File: src/rtl/i2c_target_regfile.sv
// i2c_target_regfile
// I2C target with a 16-byte register file shared between an external I2C
// controller and the CPU (FPro MMIO slot).
//
// Ports:
//   clk, reset          : system clock, synchronous active-high reset
//   scl_i, sda_i        : raw (asynchronous) I2C pad inputs
//   sda_oe              : 1 pulls SDA low, 0 releases it (open drain)
//   cs, read, write     : MMIO slot select and strobes (reads have no side effect)
//   addr, wr_data       : MMIO word address and write data
//   rd_data             : combinational MMIO read mux
//   dbg_state_o         : current FSM state, for observation only
//
// Register map: 0-15 reg[n] (low byte), 16 status
//   {ptr[7:4], 0, rd_evt, wr_evt, busy}; a write to 16 clears both events.
//
// SDA handshake: sda_oe only changes on the clk after a detected SCL falling
// edge (except release on STOP/reset). ACK slots are driven from the fall
// ending bit 8 to the fall ending bit 9; read data bits are driven after each
// fall and released after bit 0 so the controller can ACK/NACK.
module i2c_target_regfile #(
    parameter logic [6:0] DEV_ADDR = 7'h42
) (
    input  logic        clk,
    input  logic        reset,
    input  logic        scl_i,
    input  logic        sda_i,
    output logic        sda_oe,
    input  logic        cs,
    input  logic        read,
    input  logic        write,
    input  logic [4:0]  addr,
    input  logic [31:0] wr_data,
    output logic [31:0] rd_data,
    output logic [3:0]  dbg_state_o
);

    typedef enum logic [3:0] {
        IDLE      = 4'd0,
        ADDR      = 4'd1,
        ADDR_ACK  = 4'd2,
        PTR       = 4'd3,
        PTR_ACK   = 4'd4,
        WDATA     = 4'd5,
        WDATA_ACK = 4'd6,
        RDATA     = 4'd7,
        RDATA_ACK = 4'd8,
        WAIT_STOP = 4'd9
    } state_t;

    // [0],[1] synchronizer, [2] previous synchronized value for edge detect
    logic [2:0] scl_q, sda_q;
    logic       scl_s, sda_s, scl_rise, scl_fall, start_det, stop_det;

    state_t     state_q, state_d;
    logic [3:0] cnt_q, cnt_d;
    logic [7:0] sr_q, sr_d;
    logic [7:0] tx_q, tx_d;
    logic       ack_q, ack_d;
    logic [3:0] ptr_q, ptr_d;
    logic       sda_oe_q, sda_oe_d;
    logic       wr_evt_q, rd_evt_q;
    logic [7:0] regs_q [16];

    logic       i2c_we, rd_set;
    logic [7:0] rx_byte;
    logic [3:0] ptr_inc;
    logic       busy, mmio_we, status_clr;

    wire unused_ok = &{1'b0, read, wr_data[31:8]};

    always_ff @(posedge clk) begin
        if (reset) begin
            scl_q <= 3'b111;
            sda_q <= 3'b111;
        end else begin
            scl_q <= {scl_q[1:0], scl_i};
            sda_q <= {sda_q[1:0], sda_i};
        end
    end

    assign scl_s     = scl_q[1];
    assign sda_s     = sda_q[1];
    assign scl_rise  = scl_q[1] & ~scl_q[2];
    assign scl_fall  = ~scl_q[1] & scl_q[2];
    assign start_det = ~sda_q[1] & sda_q[2] & scl_s;
    assign stop_det  = sda_q[1] & ~sda_q[2] & scl_s;

    assign rx_byte = {sr_q[6:0], sda_s};
    assign ptr_inc = ptr_q + 4'd1;

    always_comb begin
        state_d  = state_q;
        cnt_d    = cnt_q;
        sr_d     = sr_q;
        tx_d     = tx_q;
        ack_d    = ack_q;
        ptr_d    = ptr_q;
        sda_oe_d = sda_oe_q;
        i2c_we   = 1'b0;
        rd_set   = 1'b0;
        if (stop_det) begin
            state_d  = IDLE;
            sda_oe_d = 1'b0;
        end else if (start_det) begin
            state_d  = ADDR;
            cnt_d    = 4'd0;
            sda_oe_d = 1'b0;
        end else begin
            case (state_q)
                ADDR, PTR, WDATA: begin
                    if (scl_rise) begin
                        sr_d  = rx_byte;
                        cnt_d = cnt_q + 4'd1;
                        if (cnt_q == 4'd7) begin
                            if (state_q == ADDR) begin
                                state_d = (sr_q[6:0] == DEV_ADDR) ? ADDR_ACK : WAIT_STOP;
                            end else if (state_q == PTR) begin
                                ptr_d   = rx_byte[3:0];
                                state_d = PTR_ACK;
                            end else begin
                                i2c_we  = 1'b1;
                                ptr_d   = ptr_inc;
                                state_d = WDATA_ACK;
                            end
                        end
                    end
                end
                // First fall drives the ACK, second fall releases it and
                // moves on; sda_oe_q itself tells the two apart.
                ADDR_ACK, PTR_ACK, WDATA_ACK: begin
                    if (scl_fall) begin
                        if (!sda_oe_q) begin
                            sda_oe_d = 1'b1;
                        end else begin
                            cnt_d = 4'd0;
                            if (state_q == ADDR_ACK && sr_q[0]) begin
                                tx_d     = regs_q[ptr_q];
                                sda_oe_d = ~regs_q[ptr_q][7];
                                state_d  = RDATA;
                            end else begin
                                sda_oe_d = 1'b0;
                                state_d  = (state_q == ADDR_ACK) ? PTR : WDATA;
                            end
                        end
                    end
                end
                RDATA: begin
                    if (scl_rise) begin
                        cnt_d = cnt_q + 4'd1;
                    end else if (scl_fall) begin
                        if (cnt_q == 4'd8) begin
                            sda_oe_d = 1'b0;
                            rd_set   = 1'b1;
                            state_d  = RDATA_ACK;
                        end else begin
                            sda_oe_d = ~tx_q[3'd7 - cnt_q[2:0]];
                        end
                    end
                end
                RDATA_ACK: begin
                    if (scl_rise) begin
                        ack_d = ~sda_s;
                    end else if (scl_fall) begin
                        if (ack_q) begin
                            ptr_d    = ptr_inc;
                            tx_d     = regs_q[ptr_inc];
                            sda_oe_d = ~regs_q[ptr_inc][7];
                            cnt_d    = 4'd0;
                            state_d  = RDATA;
                        end else begin
                            state_d = WAIT_STOP;
                        end
                    end
                end
                default: ;
            endcase
        end
    end

    always_ff @(posedge clk) begin
        if (reset) begin
            state_q  <= IDLE;
            cnt_q    <= 4'd0;
            sr_q     <= 8'd0;
            tx_q     <= 8'd0;
            ack_q    <= 1'b0;
            ptr_q    <= 4'd0;
            sda_oe_q <= 1'b0;
        end else begin
            state_q  <= state_d;
            cnt_q    <= cnt_d;
            sr_q     <= sr_d;
            tx_q     <= tx_d;
            ack_q    <= ack_d;
            ptr_q    <= ptr_d;
            sda_oe_q <= sda_oe_d;
        end
    end

    assign mmio_we    = cs & write & ~addr[4];
    assign status_clr = cs & write & (addr == 5'd16);

    // The I2C write is placed last so it wins a same-register collision.
    always_ff @(posedge clk) begin
        if (reset) begin
            for (int i = 0; i < 16; i++) regs_q[i] <= 8'd0;
            wr_evt_q <= 1'b0;
            rd_evt_q <= 1'b0;
        end else begin
            if (mmio_we) regs_q[addr[3:0]] <= wr_data[7:0];
            if (i2c_we)  regs_q[ptr_q]     <= rx_byte;
            if (status_clr) begin
                wr_evt_q <= 1'b0;
                rd_evt_q <= 1'b0;
            end
            if (i2c_we) wr_evt_q <= 1'b1;
            if (rd_set) rd_evt_q <= 1'b1;
        end
    end

    assign busy = (state_q != IDLE) && (state_q != ADDR) && (state_q != WAIT_STOP);

    always_comb begin
        rd_data = 32'd0;
        if (!addr[4]) begin
            rd_data = {24'd0, regs_q[addr[3:0]]};
        end else if (addr == 5'd16) begin
            rd_data = {24'd0, ptr_q, 1'b0, rd_evt_q, wr_evt_q, busy};
        end
    end

    assign sda_oe      = sda_oe_q;
    assign dbg_state_o = state_q;

endmodule

File: config.mk
export PLATFORM = ihp-sg13g2
export DESIGN_NAME = i2c_target_regfile
export DESIGN_NICKNAME = d
export VERILOG_FILES = /design/src/rtl/i2c_target_regfile.sv
export SDC_FILE = /design/constraint.sdc
export NUM_CORES = 1
export LEC_CHECK = 0
export BUFFER_PORTS_ARGS = -buffer_cell sg13g2_buf_2
export CAP_MARGIN = 20
export CORE_ASPECT_RATIO = 0.6
export CORE_MARGIN = 17
export CORE_UTILIZATION = 60
export CTS_CLUSTER_DIAMETER = 100
export DETAILED_ROUTE_END_ITERATION = 16
export GPL_ROUTABILITY_DRIVEN = 0
export PLACE_DENSITY = 0.78
export SLEW_MARGIN = 20
export SYNTH_ARGS = -nofsm -noshare
export SYNTH_HDL_FRONTEND = slang
export SYNTH_SLANG_ARGS = --single-unit
File: constraint.sdc
create_clock -name clk -period 1.7 [get_ports clk]
set_input_delay 0.17 -clock clk [delete_from_list [all_inputs] [get_ports clk]]
set_output_delay 0.17 -clock clk [all_outputs]
set_load 0.02 [all_outputs]
==> results.sh, run 1 <==
export IMPL_maxSlewViolCount=0
export IMPL_grt_pass1_wl_mm=84.81
export IMPL_hold_class="input pin to flip-flop"
export IMPL_internal_power_mw=8.423
export IMPL_die_h_um=187.5
export IMPL_clk_pin_slew_ns=0.03
export IMPL_area_growth_pct=13.87
export IMPL_switching_share_pct=16.80
export IMPL_synth_top_cell_area_share_pct=35.14
export IMPL_drt_metal2_wl_mm=25.49
export IMPL_min_period_ns=1.652
export IMPL_finalHoldViolCount=0
export IMPL_routed_wl_metal4_mm=3.158
export IMPL_p_total_mw=10.12
export IMPL_synth_comb_area_leader="multiplexers"
export IMPL_p_leak_nw=893.8
export IMPL_wl_metal3_mm=27.85
export IMPL_grt_max_degree=17
export IMPL_dr_first_iter_drc_count=1034
export IMPL_cts_buffers=49
export IMPL_worst_setup_path_end_kind="flip-flop"
export IMPL_grt_overflow=0
export IMPL_dpl_hpwl_mm=44.82
export IMPL_cp_slowest_cell="dfrbpq_1"
export IMPL_vias_per_cell=6.742
export IMPL_drive_above_1_share_pct=9.365
export IMPL_fin_crit_sh_pct=97.17
export IMPL_cp_max_fo=8
export IMPL_wl_per_cell_um=35.76
export IMPL_fin_nets=1628
export IMPL_n_fill_cell=1791
export IMPL_ir_worst_vdd_uv=9621
export IMPL_seq_area_sq_um=8279
export IMPL_fin_setup_tns_ns=0
export IMPL_p_per_area_nw_per_um2=377.4
export IMPL_htreeDepth=5
export IMPL_core_sq_um=38610
export IMPL_setup_viol=0
export IMPL_clk_path_buf_depth=3
export IMPL_fmax_mhz=605.4
export IMPL_violations="fanout limit"
export IMPL_port_buffers=31
export IMPL_netlist_instances=1301
export IMPL_slew_headroom_pct=80.29
export IMPL_dp_slack_ns=0.006688
export IMPL_synth_warning_count=1
export IMPL_drt_pass1_iter_count=5
export IMPL_grt_use_total_pct=13.68
export IMPL_drc=0
export IMPL_cts_tree="done"
export IMPL_clock_latency_ns=0.38
export IMPL_worst_ep_required_time_ns=1.96
export IMPL_seqPwrFrac_pct=53.5
export IMPL_num_tap_cells=0
export IMPL_multiInputGateArea_sq_um=13340
export IMPL_critical_path_class="flip-flop to flip-flop"
export IMPL_rsz0062_at_grt="yes"
export IMPL_synth_mux_area_fraction_pct=35.75
export IMPL_synth_common_cells="mux2_1 (292), dfrbpq_1 (169), nor2b_1 (143)"
export IMPL_numClockSinks=169
export IMPL_synth_most_common_cell="mux2_1"
export IMPL_avgSynthCellArea_sq_um=18.11
export IMPL_synth_simple_area_share_pct=13.80
export IMPL_drtAntennaViolNets=0
export IMPL_synth_compound_area_share_pct=6.879
export IMPL_drv_fanout=1
export IMPL_synth_cell_types=33
export IMPL_slowest_delay_ns=0.35
export IMPL_r2r_slack_ns=0.05
export IMPL_netlist_area_sq_um=23560
export IMPL_via_count=10727
export IMPL_cp_cell_sequence="buf_8, nand2_1, o21ai_1, nand2_1, buf_1, o21ai_1, a21o_1"
export IMPL_num_rows=40
export IMPL_synth_top_cell_by_area="dfrbpq_1"
export IMPL_grt_pass1_vias=11039
export IMPL_initial_utilization_pct=61.02
export IMPL_cap_violations=0
export IMPL_ios=81
export IMPL_yosys_most_used_dff="dfrbpq_1"
export IMPL_switchingPower_mw=1.701
export IMPL_combPwrFrac_pct=5.0
export IMPL_yosys_top_cells_area="dfrbpq_1 (35%), mux2_1 (22%), mux4_1 (13%)"
export IMPL_cp_arrival_ns=1.91
export IMPL_fin_ws_ns=0.04808
export IMPL_die_w_um=289.8
export IMPL_ctsRootBufferMaster="buf_8"
export IMPL_worstMarginPinSlew_ns=0.4941
export IMPL_cp_start_kind="flip-flop"
export IMPL_die_area_sq_um=54340
export IMPL_synth_seq_cells=169
export IMPL_drt_total_wl_mm=56.90
export IMPL_grt_antenna_before_repair=0
export IMPL_p_clk_share_pct=41.5
export IMPL_insertedDiodeCount=0
export IMPL_synth_xor_area_share_pct=0.1232
export IMPL_fin_skew_ns=0.01193
export IMPL_yosysSeqAreaShare_pct=35.14
export IMPL_outcome="finished, violations left"
==> worst paths after layout <==
kind | from | endpoint | cells past startpoint
max | ptr_q[1] | tx_q[2] | 7
min | reset | scl_q[2] | 2
max reg2reg | ptr_q[1] | tx_q[2] | 7
min reg2reg | sda_q[0] | sda_q[1] | 1
==> layer usage <==
metal   share of wire [%]  track usage (%)  vias to the layer above
Metal5               0.70           0.2005                        -
Metal4                5.6           0.3628                       29
Metal3                 49            24.45                      504
Metal2                 45            30.24                     5004
Metal1                  -                -                     5190
==> power by group through the flow <==
stage	combinational, mW	clock (mW)	sequential [mW]
after floorplan	0.388	0	5.46
after CTS	0.487	4.22	5.42
after global routing	0.541	4.40	5.42
after detailed placement	0.483	0	5.46
after global placement	0.476	0	5.46
final	0.508	4.20	5.42
==> critical path, delay by kind of cell, from the launching register on <==
family	cells	cell delay, ns
AND/OR/NAND/NOR	2	0.35
AO/OA/AOI/OAI	3	0.48
flip-flops	1	0.35
buffers and inverters	2	0.36
==> registers in the layout, summed over array words and instances, names as in the netlist, named ones only <==
| name | cells |
|---|---|
| dbg_state_o | 4 |
| scl_q | 3 |
| rd_evt_q | 1 |
| regs_q | 128 |
| cnt_q | 4 |
| tx_q | 8 |
| sda_oe | 1 |
| ptr_q | 4 |
| wr_evt_q | 1 |
| sda_q | 3 |
| sr_q | 7 |
| ack_q | 1 |
==> metrics by stage <==
stage	hold slack (ns)	cell area, sq um	utilization, %	instances
floorplan	0.2620	24950	-	1492
global placement	0.2685	25190	65.24	1530
detailed placement	0.2705	25190	65.24	1530
CTS	0.03994	26780	69.36	1590
global route	0.03047	26830	69.48	1591
finish	0.06655	26830	69.48	1591
==> what timing repair did <==
item / 4_1_cts / 5_1_grt
gates resized for setup: 1 / 11
endpoints found under the setup margin: 1 / 44
hold buffers: 2 / 0
gates cloned: 0 / 0
setup buffers: 0 / 1
pin swaps: 0 / 2
endpoints found under the hold margin: 2 / 0
==> area by class of cell <==
cell class / count / share of cell area [%]
clock buffers: 49 / 5.607
multi-input cells: 906 / 49.71
tie cells: 193 / 5.221
clock inverters: 9 / 0.1826
inverters: 24 / 0.4937
flip-flops and latches: 169 / 30.86
repair buffers: 241 / 7.926
==> kinds of logic after synthesis <==
| logic type | Yosys count |
|---|---|
| muxes | 374 |
| and+or+nand+nor | 372 |
| buffers and inverters | 224 |
| DFF | 169 |
| AOI/OAI and AO/OA | 158 |
| xor gates and xnor gates | 2 |
| other | 2 |
==> cell usage in the layout, fill, tap and decap left out, types with 24 or more instances in the layout <==
cell type / netlist / routed
mux2_1: 292 / 292
dfrbpq_1: 169 / 169
tiehi: 1 / 169
buf_1: 127 / 149
nor2b_1: 143 / 142
mux4_1: 82 / 82
buf_2: 50 / 69
nand2_1: 66 / 66
o21ai_1: 54 / 54
nor2_1: 45 / 43
buf_8: 11 / 42
a21oi_1: 40 / 40
a22oi_1: 39 / 39
inv_1: 23 / 32
tielo: 1 / 24
Power figures use the tool's default switching activity.
==> run 2: changes to the inputs <==
ABC_AREA = 1   (was default)
==> results.sh, run 2 <==
export IMPL_clock_latency_ns=0.40
export IMPL_cp_slowest_cell="dlygate4sd3_1"
export IMPL_cts_buffers=49
export IMPL_finalHoldViolCount=0
export IMPL_cp_arrival_ns=1.99
export IMPL_cap_violations=0
export IMPL_area_growth_pct=13.38
export IMPL_setup_viol=4
export IMPL_p_per_area_nw_per_um2=510.2
export IMPL_drt_pass1_iter_count=5
export IMPL_ios=81
export IMPL_htreeDepth=5
export IMPL_cp_cell_sequence="dlygate4sd3_1, buf_2, inv_2, nand4_1, inv_1, nand2_1, nor2_1, nor2_1, buf_1, o21ai_1, a21oi_1"
export IMPL_fin_crit_sh_pct=101.9
export IMPL_violations="fanout limit, setup timing"
export IMPL_worst_ep_required_time_ns=1.96
export IMPL_grt_pass1_vias=14859
export IMPL_yosys_most_used_dff="dfrbpq_1"
export IMPL_grt_use_total_pct=17.87
export IMPL_p_leak_nw=845.8
export IMPL_cts_tree="done"
export IMPL_die_area_sq_um=56150
export IMPL_dpl_hpwl_mm=62.27
export IMPL_drt_total_wl_mm=77.67
export IMPL_largest_reg_flops=128
export IMPL_worstMarginPinSlew_ns=0.4079
export IMPL_ctsRootBufferMaster="buf_8"
export IMPL_cp_start_kind="input pin"
export IMPL_synth_most_common_cell="nand2_1"
export IMPL_hold_class="input pin to flip-flop"
export IMPL_final_util_pct=70.57
export IMPL_avgSynthCellArea_sq_um=11.56
export IMPL_cp_max_fo=8
export IMPL_vias_per_cell=6.592
export IMPL_path_buf_inv=5
export IMPL_num_rows=40
export IMPL_synth_common_cells="nand2_1 (512), nand3_1 (329), nor2_1 (289)"
export IMPL_instances_no_fill=2440
export IMPL_maxSlewViolCount=0
export IMPL_p_total_mw=14.16
export IMPL_outcome="finished, violations left"
export IMPL_rsz0062_at_grt="yes"
export IMPL_ir_worst_vdd_uv=22560
export IMPL_clk_path_buf_depth=3
export IMPL_drive_above_1_share_pct=8.320
export IMPL_yosysSeqAreaShare_pct=33.82
export IMPL_reg_top3="regs_q (128), tx_q (8), sr_q (7)"
export IMPL_worst_setup_path_end_kind="flip-flop"
export IMPL_fin_ws_ns=-0.03255
export IMPL_layout_common_cells="nand2_1 (510), nand3_1 (329), nor2_1 (282)"
export IMPL_dp_cells=2362
export IMPL_grt_pass1_wl_mm=111.6
export IMPL_insertedDiodeCount=0
export IMPL_regMostFlops="regs_q"
export IMPL_grt_antenna_before_repair=0
export IMPL_fin_skew_ns=0.02163
export IMPL_critPathTopFamily="buffers and inverters"
export IMPL_grt_overflow=0
export IMPL_wl_per_cell_um=31.83
export IMPL_die_h_um=190.5
export IMPL_holdWs_ns=0.05137
export IMPL_netlist_area_sq_um=24480
export IMPL_placed_area_sq_um=25880
export IMPL_netlist_instances=2118
export IMPL_synth_seq_cells=169
export IMPL_drtAntennaViolNets=0
export IMPL_num_tap_cells=0
export IMPL_slew_headroom_pct=83.73
export IMPL_synth_cell_types=31
export IMPL_yosys_top_cells_area="dfrbpq_1 (34%), nand2_1 (15%), nand3_1 (12%)"
export IMPL_clk_pin_slew_ns=0.03
export IMPL_critical_path_class="input pin to flip-flop"
export IMPL_core_sq_um=39340
export IMPL_mostFrequentLayoutCell="nand2_1"
export IMPL_synth_warning_count=1
export IMPL_path_common_cell="nor2_1"
export IMPL_fin_area_sq_um=27760
export IMPL_port_buffers=31
export IMPL_slowest_delay_ns=0.36
export IMPL_synth_top_cell_by_area="dfrbpq_1"
export IMPL_synth_top_cell_area_share_pct=33.82
export IMPL_dr_first_iter_drc_count=1961
export IMPL_via_count=16084
export IMPL_min_period_ns=1.733
export IMPL_die_w_um=294.8
export IMPL_drv_fanout=1
export IMPL_fin_nets=2477
export IMPL_initial_utilization_pct=62.24
export IMPL_fmax_mhz=577.2
export IMPL_drc=0
export IMPL_grt_max_degree=17
export IMPL_numClockSinks=169
-- run 2: final cells by class --
cell class,instances,area [sq um]
clock buffer,49,1504
clock inverter,9,48.99
fill,2031,11580
inverter,157,914.5
multi-input combinational,1577,13200
sequential,169,8285
tie,193,1401
timing repair buffer,286,2402
-- run 2: timing repair --
action | CTS | global route
hold endpoints to repair | 4 | 0
hold buffers | 4 | 0
setup endpoints to repair | 1 | 85
resized for setup | 1 | 34
setup buffers | 0 | 16
pin swaps | 1 | 8
-- run 2: worst paths after layout --
kind	start	to	slack, ns	cells past startpoint
max	reset	regs_q[3][5]	-0.03	11
min	wr_data[6]	regs_q[13][6]	0.05	3
max reg2reg	dbg_state_o[2]	regs_q[8][3]	0.04	13
min reg2reg	scl_q[0]	scl_q[1]	0.27	1
-- run 2: metrics by stage --
step           setup WS (ns)  TNS (ns)
6_report            -0.03255  -0.07176
2_1_floorplan         0.1814         0
3_5_place_dp        0.001900         0
4_1_cts              0.01630         0
3_3_place_gp         0.05321         0
5_1_grt             -0.02863   -0.1148
-- run 2: cells by family after synthesis --
| kind of cell | count (synthesis) | share of synthesized area (%) |
|---|---|---|
| buffers and inverters | 370 | 12.42 |
| AOI/OAI and AO/OA | 306 | 12.03 |
| DFF | 169 | 33.82 |
| and+or+nand+nor | 1271 | 41.67 |
| other | 2 | 0.05929 |
-- run 2: tightest hold or removal path: cells and delay by family --
| family | cells | cell delay (ns) |
|---|---|---|
| and+or+nand+nor | 2 | 0.12 |
| buffers and inverters | 1 | 0.09 |
-- run 2: routing by layer --
metal / routed length [um] / track usage (%)
Metal5: 3784 / 2.057
Metal4: 8005 / 1.892
Metal2: 27490 / 34.11
Metal3: 38390 / 33.30
-- run 2: power by group --
group | internal [mW] | switching [mW]
Sequential | 5.71 | 0.259
Clock | 2.81 | 1.41
Combinational | 1.22 | 2.76
Total | 9.73 | 4.43
